--- config.mk ---
export PLATFORM = ihp-sg13g2
export DESIGN_NAME = fetch_stage
export DESIGN_NICKNAME = d
export VERILOG_FILES = /design/src/rtl/fetch_stage_pkg.sv /design/src/rtl/fetch_stage.sv
export SDC_FILE = /design/constraint.sdc
export NUM_CORES = 1
export LEC_CHECK = 0
export ABC_AREA = 1
export BUFFER_PORTS_ARGS = -buffer_cell sg13g2_buf_4
export CAP_MARGIN = 20
export CORE_MARGIN = 20
export CORE_UTILIZATION = 52
export DETAILED_ROUTE_END_ITERATION = 12
export HOLD_SLACK_MARGIN = 0.15
export PLACE_DENSITY = 0.81
export SYNTH_ARGS = -nofsm -noshare
export SYNTH_HDL_FRONTEND = slang
export SYNTH_SLANG_ARGS = --single-unit
--- constraint.sdc ---
create_clock -name clk -period 2 [get_ports clk]
set_input_delay 0.4 -clock clk [delete_from_list [all_inputs] [get_ports clk]]
set_output_delay 0.4 -clock clk [all_outputs]
set_load 0.1 [all_outputs]
--- src/rtl/fetch_stage_pkg.sv ---
// Shared processor definitions: word width, fetch FSM encoding, default reset PC.
package fetch_stage_pkg;

    localparam int WORD_W = 16;

    localparam logic [WORD_W-1:0] DEFAULT_RESET_PC = 16'h0000;

    typedef enum logic [1:0] {
        BOOT = 2'd0,
        RUN  = 2'd1,
        HALT = 2'd2
    } fetch_state_t;

endpackage

--- src/rtl/fetch_stage.sv ---
// Instruction fetch stage: owns the PC and the IF/ID pipeline register, with
// BOOT/RUN/HALT sequencing, stall hold and branch redirect flush.
module fetch_stage
    import fetch_stage_pkg::*;
#(
    parameter logic [WORD_W-1:0] RESET_PC = DEFAULT_RESET_PC
) (
    input  logic              clk,
    input  logic              rst,
    output logic [WORD_W-1:0] pc_out,
    input  logic [WORD_W-1:0] instr_in,
    input  logic              stall,
    input  logic              redirect_valid,
    input  logic [WORD_W-1:0] redirect_pc,
    input  logic              halt,
    output logic              id_valid,
    output logic [WORD_W-1:0] id_instr,
    output logic [WORD_W-1:0] id_pc,
    output logic [WORD_W-1:0] id_pc_plus1,
    output logic              halted,
    output logic [WORD_W-1:0] fetch_count
);

    fetch_state_t state, state_nxt;

    logic [WORD_W-1:0] pc_p0;
    logic [WORD_W-1:0] pc_inc_p0;
    logic              do_redirect;
    logic              do_halt;
    logic              do_advance;

    assign pc_out    = pc_p0;
    assign pc_inc_p0 = pc_p0 + 16'd1;
    assign halted    = (state == HALT);

    // Priority decode: redirect beats halt beats stall; HALT ignores everything but rst.
    always_comb begin
        state_nxt   = state;
        do_redirect = 1'b0;
        do_halt     = 1'b0;
        do_advance  = 1'b0;
        case (state)
            BOOT: begin
                state_nxt   = RUN;
                do_redirect = redirect_valid;
            end
            RUN: begin
                if (redirect_valid) begin
                    do_redirect = 1'b1;
                end else if (halt) begin
                    do_halt   = 1'b1;
                    state_nxt = HALT;
                end else if (!stall) begin
                    do_advance = 1'b1;
                end
            end
            HALT: state_nxt = HALT;
            default: state_nxt = BOOT;
        endcase
    end

    always_ff @(posedge clk) begin
        if (rst) begin
            state <= BOOT;
        end else begin
            state <= state_nxt;
        end
    end

    // IF -> ID boundary
    always_ff @(posedge clk) begin
        if (rst) begin
            pc_p0       <= RESET_PC;
            id_valid    <= 1'b0;
            id_instr    <= '0;
            id_pc       <= '0;
            id_pc_plus1 <= '0;
            fetch_count <= '0;
        end else if (do_redirect) begin
            pc_p0    <= redirect_pc;
            id_valid <= 1'b0;
        end else if (do_halt) begin
            id_valid <= 1'b0;
        end else if (do_advance) begin
            pc_p0       <= pc_inc_p0;
            id_valid    <= 1'b1;
            id_instr    <= instr_in;
            id_pc       <= pc_p0;
            id_pc_plus1 <= pc_inc_p0;
            fetch_count <= fetch_count + 16'd1;
        end
    end

endmodule

Word level (Yosys, flattened, before mapping)
Cells that the tools add are included.
{ "classes": {"add_sub_neg": 2, "n_eq_ne": 5, "mux": 15, "bitwise": 2, "n_reduce_logical": 6} }
{ "op_table": {"columns": ["operator", "count"], "rows": [
  ["$mux 16", 3],
  ["$add 16x1->16 const B", 2],
  ["$mux 1", 8],
  ["$ne 2x2->1 const B", 3],
  ["$pmux 2 s3", 1],
  ["$mux 2", 2],
  ["$reduce_and 2->1", 2],
  ["$reduce_and 3->1", 1],
  ["$reduce_or 3->1", 1],
  ["$eq 2x1->1 const B", 1],
  ["$eq 2x2->1 const B", 1],
  ["$logic_not 2->1", 1],
  ["$not 1->1", 2],
  ["$pmux 1 s2", 1],
  ["$reduce_bool 2->1", 1]
]} }
{ "totals": {"register_bits": 83, "in_bits": 37, "output_inout_bits": 82, "elab_cells": 37} }

Logic depth before layout (Yosys ltp)
Gate-level depths: netlist (run 1).
{ "logic_depth": {"word_depth": 7, "ltp_mapped": 13} }

Least setup slack after synthesis (run 1)
OpenSTA, ideal clock, no wires.
{ "synth_timing": {"kind": "reg-to-reg", "from": "reg pc_p0[2], in the netlist pc_out[2]", "to": "reg id_pc_plus1[15]", "setup_time_ps": 126, "arrival_ps": 1720, "t_required_ps": 1874, "setup_slack_ps": 153, "stages_incl_launch_ff": 11, "period_less_slack_ps": 1847, "cell_sequence": "dfrbpq_1 > inv_1 > nor3_2 > nand4_1 > nor3_2 > nand4_1 > nor3_2 > nand2_2 > nand2b_1 > nand3_1 > a21oi_1"} }
{ "synth_between": {"elab_chain_len": 1} }
{ "synth_lines": {"columns": ["item", "line_no", "text"], "rows": [
  ["start: declaration", "fetch_stage.sv:26", "logic [WORD_W-1:0] pc_p0;"],
  ["start signal: assignment", "fetch_stage.sv:80", "pc_p0 <= redirect_pc;"],
  ["start signal: assignment", "fetch_stage.sv:85", "pc_p0 <= pc_inc_p0;"],
  ["$add 16x1->16", "fetch_stage.sv:33", "assign pc_inc_p0 = pc_p0 + 16'd1;"],
  ["end signal: assignment", "fetch_stage.sv:89", "id_pc_plus1 <= pc_inc_p0;"],
  ["end: declaration", "fetch_stage.sv:19", "output logic [WORD_W-1:0] id_pc_plus1,"]
]} }
Every way passes these cells.
A chain may end at the register's enable or synchronous reset.

Worst setup path in the final report (run 1)
{ "layout_timing": {"from": "reg pc_p0[1], in the netlist pc_out[1]", "to": "reg pc_p0[14], in the netlist pc_out[14]"} }
{ "layout_between": {"elab_chain_len": 4} }
{ "layout_lines": {"columns": ["item", "line_no", "text"], "rows": [
  ["$add 16x1->16", "fetch_stage.sv:33", null],
  ["$mux 16", "fetch_stage.sv:84", "end else if (do_advance) begin"],
  ["$mux 16", "fetch_stage.sv:82", "end else if (do_halt) begin"],
  ["$mux 16", "fetch_stage.sv:79", "end else if (do_redirect) begin"]
]} }
Every way passes these cells. The select of a mux whose other input is x is not followed.

==> flow_summary.yaml, run 1 <==
yosys:
  avgSynthCellArea_um2: 16.4
  netlist_area_um2: 6840
  synth_xor_area_frac: 0.0106
  yosys-top-cells-area: "dfrbpq_1, a21oi_1, inv_1, o21ai_1, nand2_1"
  synth_compound_area_frac: 0.162
  synth_comb_area_leader: "compound AO/OA/AOI/OAI gates"
  synth.most_common_cell: "dfrbpq_1"
  synth-seq-area-share: 0.594
  ys.flop_type: "dfrbpq_1"
  syn_inst: 417
  yosysWarnings: 1
  yosysTopAreaCell: "dfrbpq_1"
  synth_common_cells: "dfrbpq_1, a21oi_1, inv_1"
  synth-simple-area-share: 0.160
  synth_cell_types: 24
  yosys.area.top_type_share: 0.594
  ys_ff_latch: 83
  synth.area.mux_share: 0
route:
  drt-metal2-wl_mm: 7.84
  detail-route-antenna-nets: 0
  routedWlPerCell_um: 22.8
  totalWireLength_mm: 15.0
  viasPerCell: 5.24
  vias: 3453
  first_pass_iters: 4
  metal3_length_mm: 6.61
  drc: 0
  wl_metal4_um: 575
  drt_iter0_markers: 257
timing:
  setup-violations-final: 0
  finalHoldViolCount: 0
  post-route-period-util: 0.903
  grt_setup_unrepaired: "false"
  timing.fmax_mhz: 554
  slew_viol_final: 0
  worstMarginPinSlew_ps: 329
  drv_fanout: 1
  fin_crit_ps: 1810
  maxSlewHeadroom: 0.869
  timing.final.ws_setup_ps: 193
  clock_skew_ps: 4.71
  setup_tns_ps: 0
worst_setup_path:
  cp.arrival_ps: 2000
  crit_fanout: 5
  startpoint_type: "register"
  endpoint_kind: "register"
  required_ps: 2190
  crit_type: "reg2reg"
pwr:
  internal_power_mw: 3.03
  vdd_drop_max_mv: 7.90
  p_clk_frac: 0.283
  p_switching_uw: 725
  seq_power_share: 0.619
  p_comb_frac: 0.098
  p_leak_nw: 248
  powerDensity_nw_per_um2: 388
  swShare: 0.193
grt:
  antenna_found_initial: 0
  grt_pass1_wl_mm: 23.4
  track_usage: 0.0865
  grt_overflow: 0
  grt_max_degree: 17
  grt_pass1_vias: 3494
run:
  maxCapViolations: 0
floorplanning:
  die_h_um: 155
  core-area_um2: 12500
  well_tap_count: 0
  dieArea_um2: 23900
  ios: 119
  initial_utilization: 0.546
  fp.dieW_um: 155
  rows: 29
place:
  portBuffers: 118
  globalplace.congestion: 0.535
  post-place-ws_ps: 184
  place_hpwl_mm: 12.5
finish:
  syn_to_final_growth_pct: 41.7
  drive_above_1_share: 0.223
  num-fill-cells: 533
  diodes: 0
  fin_nets: 685
clocking:
  ctsHtreeMaxLevel: 4
  cts_buffers: 17
  numClockSinks: 83
  cts_tree: "built"
  root_buffer: "buf_4"
  clkLatencyLatePin_ps: 330
  clock_path_buffers: 2
  clk_pin_slew_worst_paths_ps: 30
run_status:
  violations: "max-fanout violations"
  status: "finished, violations left"
worst_hold_path:
  hold_path.class: "in2reg"
==> registers in the layout, summed over array words and instances, names as in the netlist <==
register     cells
fetch_count     16
id_instr        16
id_pc           16
id_pc_plus1     16
id_valid         1
pc_out          16
state            2
==> power groups by stage <==
stage | clock network (mW) | logic (mW) | registers [mW]
final | 1.06 | 0.368 | 2.33
after global routing | 1.14 | 0.391 | 2.33
after CTS | 1.08 | 0.366 | 2.33
after detailed placement | 0 | 0.365 | 2.35
after global placement | 0 | 0.359 | 2.35
after floorplan | 0 | 0.0934 | 2.49
==> critical path, stage by stage (launching register included) <==
cell and delay [ps]:
dfrbpq_1 230, nand2_2 110, nor3_2 120, nand4_1 260, nor3_2 180, nand4_1 260, nor3_2 160, inv_1 70
nand2b_1 50, nand3_1 120, a21oi_1 120
==> layer usage <==
layer,share of wire,up-vias,global-route usage
Metal4,0.038,0,0.00154
Metal2,0.52,1514,0.220
Metal3,0.44,99,0.135
Metal5,0,-,0
Metal1,-,1840,-
==> logic make-up (layout without fill, tap and decap cells) <==
family	Yosys count	after routing
simple gates	128	128
other cells	1	83
buf+inv	81	241
xor+xnor	5	5
flops	83	83
compound gates	119	119
==> final cells by class <==
cell class | count | area (um2) | area share
inverters | 59 | 321 | 0.0331
tie cells | 83 | 602 | 0.0622
multi-input cells | 252 | 2280 | 0.235
repair buffers | 152 | 1960 | 0.202
clock inverters | 13 | 70.8 | 0.00730
clock buffers | 17 | 392 | 0.0404
flip-flops and latches | 83 | 4070 | 0.420
==> cell usage in the layout (no fill, tap or decap) <==
cell and n:
nand4_1 4, nor2b_2 2, nand2_1 39, nor4_1 1, xor2_1 1, nor3_1 18
nand3_1 13, nand2b_1 7, nor3_2 5, a21oi_1 72, tiehi 83, buf_8 16
dfrbpq_1 83, xnor2_1 4, buf_4 119, o21ai_1 33, a22oi_1 13, and2_1 2
nor2_2 1, nor2b_1 2, inv_1 72, nand2_2 4, a221oi_1 1, nor2_1 30
buf_1 34
==> stage by stage <==
step / util / std cells / hold WS [ps] / power (mW) / cell area, um2
final: 0.774 / 659 / 276 / 3.76 / 9690
after global routing: 0.774 / 659 / 253 / 3.86 / 9690
after CTS: 0.773 / 658 / 261 / 3.77 / 9680
after detailed placement: 0.736 / 628 / 278 / 2.71 / 9220
after global placement: 0.736 / 628 / 276 / 2.71 / 9220
after floorplan: - / 499 / 261 / 2.58 / 7440
==> repair_timing <==
action | in CTS | in global routing
endpoints found under the setup margin | 0 | 1
resized for setup | 0 | 0
setup buffers | 0 | 1
hold buffers | 0 | 0
==> final timing paths <==
check / start / to / slack (ps) / cells after the start
max: pc_out[1] / pc_out[14] / 190 / 10
min: instr_in[10] / id_instr[10] / 280 / 3
max reg2reg: pc_out[1] / pc_out[14] / 190 / 10
min reg2reg: id_pc[1] / id_pc[1] / 290 / 2
Power figures use the tool's default switching activity.
==> inputs of run 2 (changes only) <==
==> constraint.sdc (replaced) <==
create_clock -name clk -period 2 [get_ports clk]
set_input_delay 0.2 -clock clk [delete_from_list [all_inputs] [get_ports clk]]
set_output_delay 0.2 -clock clk [all_outputs]
set_load 0.1 [all_outputs]
==> flow_summary.yaml, run 2 (synthesis gave the netlist of run 1 again) <==
pwr:
  p_leak_nw: 232
  vdd_drop_max_mv: 4.30
  powerDensity_nw_per_um2: 372
finish:
  drive_above_1_share: 0.213
  num-fill-cells: 469
  mostFrequentLayoutCell: "buf_4"
  design_area_um2: 10200
  final_cell_mix: "buf_4, dfrbpq_1, tiehi"
  seqCellArea_um2: 4070
  utilization: 0.818
  syn_to_final_growth_pct: 49.8
  fin_nets: 717
  diodes: 0
  multi_input_area_um2: 2280
route:
  drt-metal2-wl_mm: 8.95
  routedWlPerCell_um: 23.5
  metal3_length_mm: 6.89
  vias: 3592
  drt_iter0_markers: 210
  viasPerCell: 5.20
  detail-route-antenna-nets: 0
  first_pass_iters: 4
  totalWireLength_mm: 16.2
  routed.top_layer: "Metal4"
  wl_metal4_um: 379
  drc: 0
grt:
  grt_pass1_vias: 3626
  antenna_found_initial: 0
  track_usage: 0.0955
  grt_pass1_wl_mm: 25.7
  grt_overflow: 0
  grt_max_degree: 17
worst_setup_path:
  regToRegSetupSlack_ps: 210
  required_ps: 2210
  crit_fanout: 5
  r2r_cells: 10
  endpoint_kind: "register"
  cp.arrival_ps: 2000
  startpoint_type: "register"
  crit_type: "reg2reg"
  r2r_end: "id_pc_plus1[14]"
  r2r-start: "pc_out[1]"
floorplanning:
  dieArea_um2: 23900
  die_h_um: 155
  initial_utilization: 0.546
  ios: 119
  core-area_um2: 12500
  rows: 29
  well_tap_count: 0
  fp.dieW_um: 155
clocking:
  root_buffer: "buf_4"
  numClockSinks: 83
  cts_hold_buf: 36
  clk_pin_slew_worst_paths_ps: 40
  cts_tree: "built"
  ctsHtreeMaxLevel: 4
  clock_path_buffers: 2
  postCtsSetupBuffers: 0
  cts_buffers: 17
  ctsResizeCount: 0
  clkLatencyLatePin_ps: 340
place:
  portBuffers: 118
  place_area_um2: 9200
  place_hpwl_mm: 12.3
  globalplace.congestion: 0.535
  post-place-ws_ps: 287
timing:
  slew_viol_final: 0
  fin_crit_ps: 1790
  drv_fanout: 1
  timing.fmax_mhz: 557
  setup_tns_ps: 0
  post-route-period-util: 0.897
  timing.final.ws_setup_ps: 206
  worstMarginPinSlew_ps: 407
  setup-violations-final: 0
  finalHoldViolCount: 0
  grt_setup_unrepaired: "false"
  holdWs_ps: 241
  maxSlewHeadroom: 0.838
  clock_skew_ps: 4.28
run_status:
  violations: "max-fanout violations"
  status: "finished, violations left"
run:
  maxCapViolations: 0
worst_hold_path:
  min-delay-start: "stall"
  hold_path_end: "fetch_count[2]"
  hold_path.class: "in2reg"
  hold_depth: 6
==> run 2: cell types whose count changed in the layout (fill, tap and decap cells not counted) <==
cell           change
dlygate4sd3_1     +36
buf_1              -4
==> run 2: worst max-delay path, stage by stage, from the launching register on <==
cell and delay (ps):
dfrbpq_1 230, nand2_2 110, nor3_2 130, nand4_1 250
nor3_2 180, nand4_1 270, nor3_2 170, inv_1 80
nand2b_1 50, nand3_1 100, a21oi_1 90
==> run 2: per-stage QoR <==
step                      power (mW)  instances
final                           3.81        691
after CTS                       3.82        691
after global routing            3.92        691
after detailed placement        2.71        625
after global placement          2.71        625
after floorplan                 2.58        499
==> run 2: report_power, final <==
part | internal (mW) | switching, mW
combinational | 0.146 | 0.272
sequential | 2.30 | 0.0270
clock | 0.623 | 0.441
total | 3.07 | 0.740
==> run 2: cell type report <==
type                            instances  area share
Multi-Input combinational cell        252       0.222
Clock inverter                         13     0.00690
Sequential cell                        83       0.397
Clock buffer                           17      0.0382
Inverter                               59      0.0313
Tie cell                               83      0.0588
Timing Repair Buffer                  184       0.246
==> run 2: how the worst max path moves through the flow <==
| stage | cells after the start | endpoint | start |
|---|---|---|---|
| finish | 10 | id_pc_plus1[14] | pc_out[1] |
| global route | 10 | id_pc_plus1[14] | pc_out[1] |
| CTS | 10 | id_pc_plus1[14] | pc_out[1] |
| detailed placement | 10 | id_pc_plus1[14] | pc_out[1] |
| global placement | 14 | fetch_count[11] | redirect_valid |
| floorplan | 10 | id_pc_plus1[15] | pc_out[2] |
==> run 2: routing by layer <==
layer / GRT usage / up-vias
Metal1: - / 1906
Metal2: 0.258 / 1611
Metal3: 0.138 / 75
Metal4: 0.00115 / 0
Metal5: 0 / -
==> inputs of run 3 (changes only) <==
Settings changed: RECOVER_POWER set to 100.
==> flow_summary.yaml, run 3 (synthesis gave the netlist of run 1 again) <==
finish:
  seqCellArea_um2: 4070
  multi_input_area_um2: 2270
  utilization: 0.770
  syn_to_final_growth_pct: 41.0
  diodes: 0
  fin_nets: 717
  num-fill-cells: 529
  final_cell_mix: "buf_1, dfrbpq_1, tiehi"
  drive_above_1_share: 0.0912
  mostFrequentLayoutCell: "buf_1"
timing:
  finalHoldViolCount: 0
  maxSlewHeadroom: 0.819
  worstMarginPinSlew_ps: 454
  setup-violations-final: 0
  slew_viol_final: 0
  drv_fanout: 1
  timing.fmax_mhz: 564
  setup_tns_ps: 0
  holdWs_ps: 285
  fin_crit_ps: 1770
  post-route-period-util: 0.887
  grt_setup_unrepaired: "false"
  clock_skew_ps: 3.98
  timing.final.ws_setup_ps: 226
clocking:
  cts_buffers: 17
  ctsHtreeMaxLevel: 4
  clk_pin_slew_worst_paths_ps: 30
  numClockSinks: 83
  cts_tree: "built"
  clkLatencyLatePin_ps: 340
  postCtsSetupBuffers: 0
  root_buffer: "buf_4"
  clock_path_buffers: 2
route:
  viasPerCell: 5.19
  detail-route-antenna-nets: 0
  totalWireLength_mm: 16.3
  drc: 0
  routedWlPerCell_um: 23.5
  first_pass_iters: 4
  vias: 3585
  drt_iter0_markers: 218
pwr:
  powerDensity_nw_per_um2: 392
  p_leak_nw: 246
  vdd_drop_max_mv: 5.97
grt:
  grt_pass1_vias: 3626
  grt_overflow: 0
  grt_pass1_wl_mm: 25.7
  track_usage: 0.0955
  antenna_found_initial: 0
  grt_max_degree: 17
place:
  post-place-ws_ps: 287
  globalplace.congestion: 0.535
  portBuffers: 118
  place_hpwl_mm: 12.3
worst_setup_path:
  startpoint_type: "register"
  cp.arrival_ps: 1980
  crit_type: "reg2reg"
  endpoint_kind: "register"
  required_ps: 2210
  crit_fanout: 5
run_status:
  status: "finished, violations left"
  violations: "max-fanout violations"
floorplanning:
  well_tap_count: 0
  dieArea_um2: 23900
  die_h_um: 155
  rows: 29
  ios: 119
  initial_utilization: 0.546
  fp.dieW_um: 155
  core-area_um2: 12500
worst_hold_path:
  hold_path.class: "reg2reg"
run:
  maxCapViolations: 0
## run 3: path summary, 6_finish.rpt
check	startpoint	to	slack [ps]	cells past startpoint
max	pc_out[1]	pc_out[15]	230	10
min	id_pc[15]	id_pc[15]	290	2
max reg2reg	pc_out[1]	pc_out[15]	230	10
min reg2reg	id_pc[15]	id_pc[15]	290	2
## run 3: area by class of cell
class                      count  area share
clock buffer                  17      0.0406
clock inverter                13     0.00733
inverter                      59      0.0333
multi-input combinational    252       0.235
sequential                    83       0.421
tie                           83      0.0624
timing repair buffer         184       0.199
## run 3: per-layer routing
| layer | vias to the layer above | track usage | routed length, um |
|---|---|---|---|
| Metal3 | 73 | 0.138 | 6910 |
| Metal5 | - | 0 | 8 |
| Metal4 | 2 | 0.00115 | 404 |
| Metal1 | 1904 | - | - |
| Metal2 | 1606 | 0.258 | 8930 |
## run 3: power by group
group	switching [mW]	internal, mW
Clock	0.441	0.623
Combinational	0.271	0.117
Sequential	0.0242	2.30
Total	0.737	3.04
## run 3: through the flow
step | instances | power, mW | area [um2]
after floorplan | 499 | 2.58 | 7440
after global placement | 625 | 2.71 | 9200
after detailed placement | 625 | 2.71 | 9200
after CTS | 691 | 3.82 | 10200
after global routing | 691 | 3.89 | 9650
final | 691 | 3.78 | 9650
## run 3: worst max-delay path: stages (launching register included)
cell and delay [ps]:
dfrbpq_1 230, nand2_2 110, nor3_2 120, nand4_1 250, nor3_2 180, nand4_1 270
nor3_2 150, nand2_1 90, nand2b_1 50, nand3_1 90, a21oi_1 90
## run 3: repair_timing
| action | in CTS | in global routing |
|---|---|---|
| gates resized for setup | 0 | 0 |
| endpoints found under the hold margin | 39 | 0 |
| hold buffers | 36 | 0 |
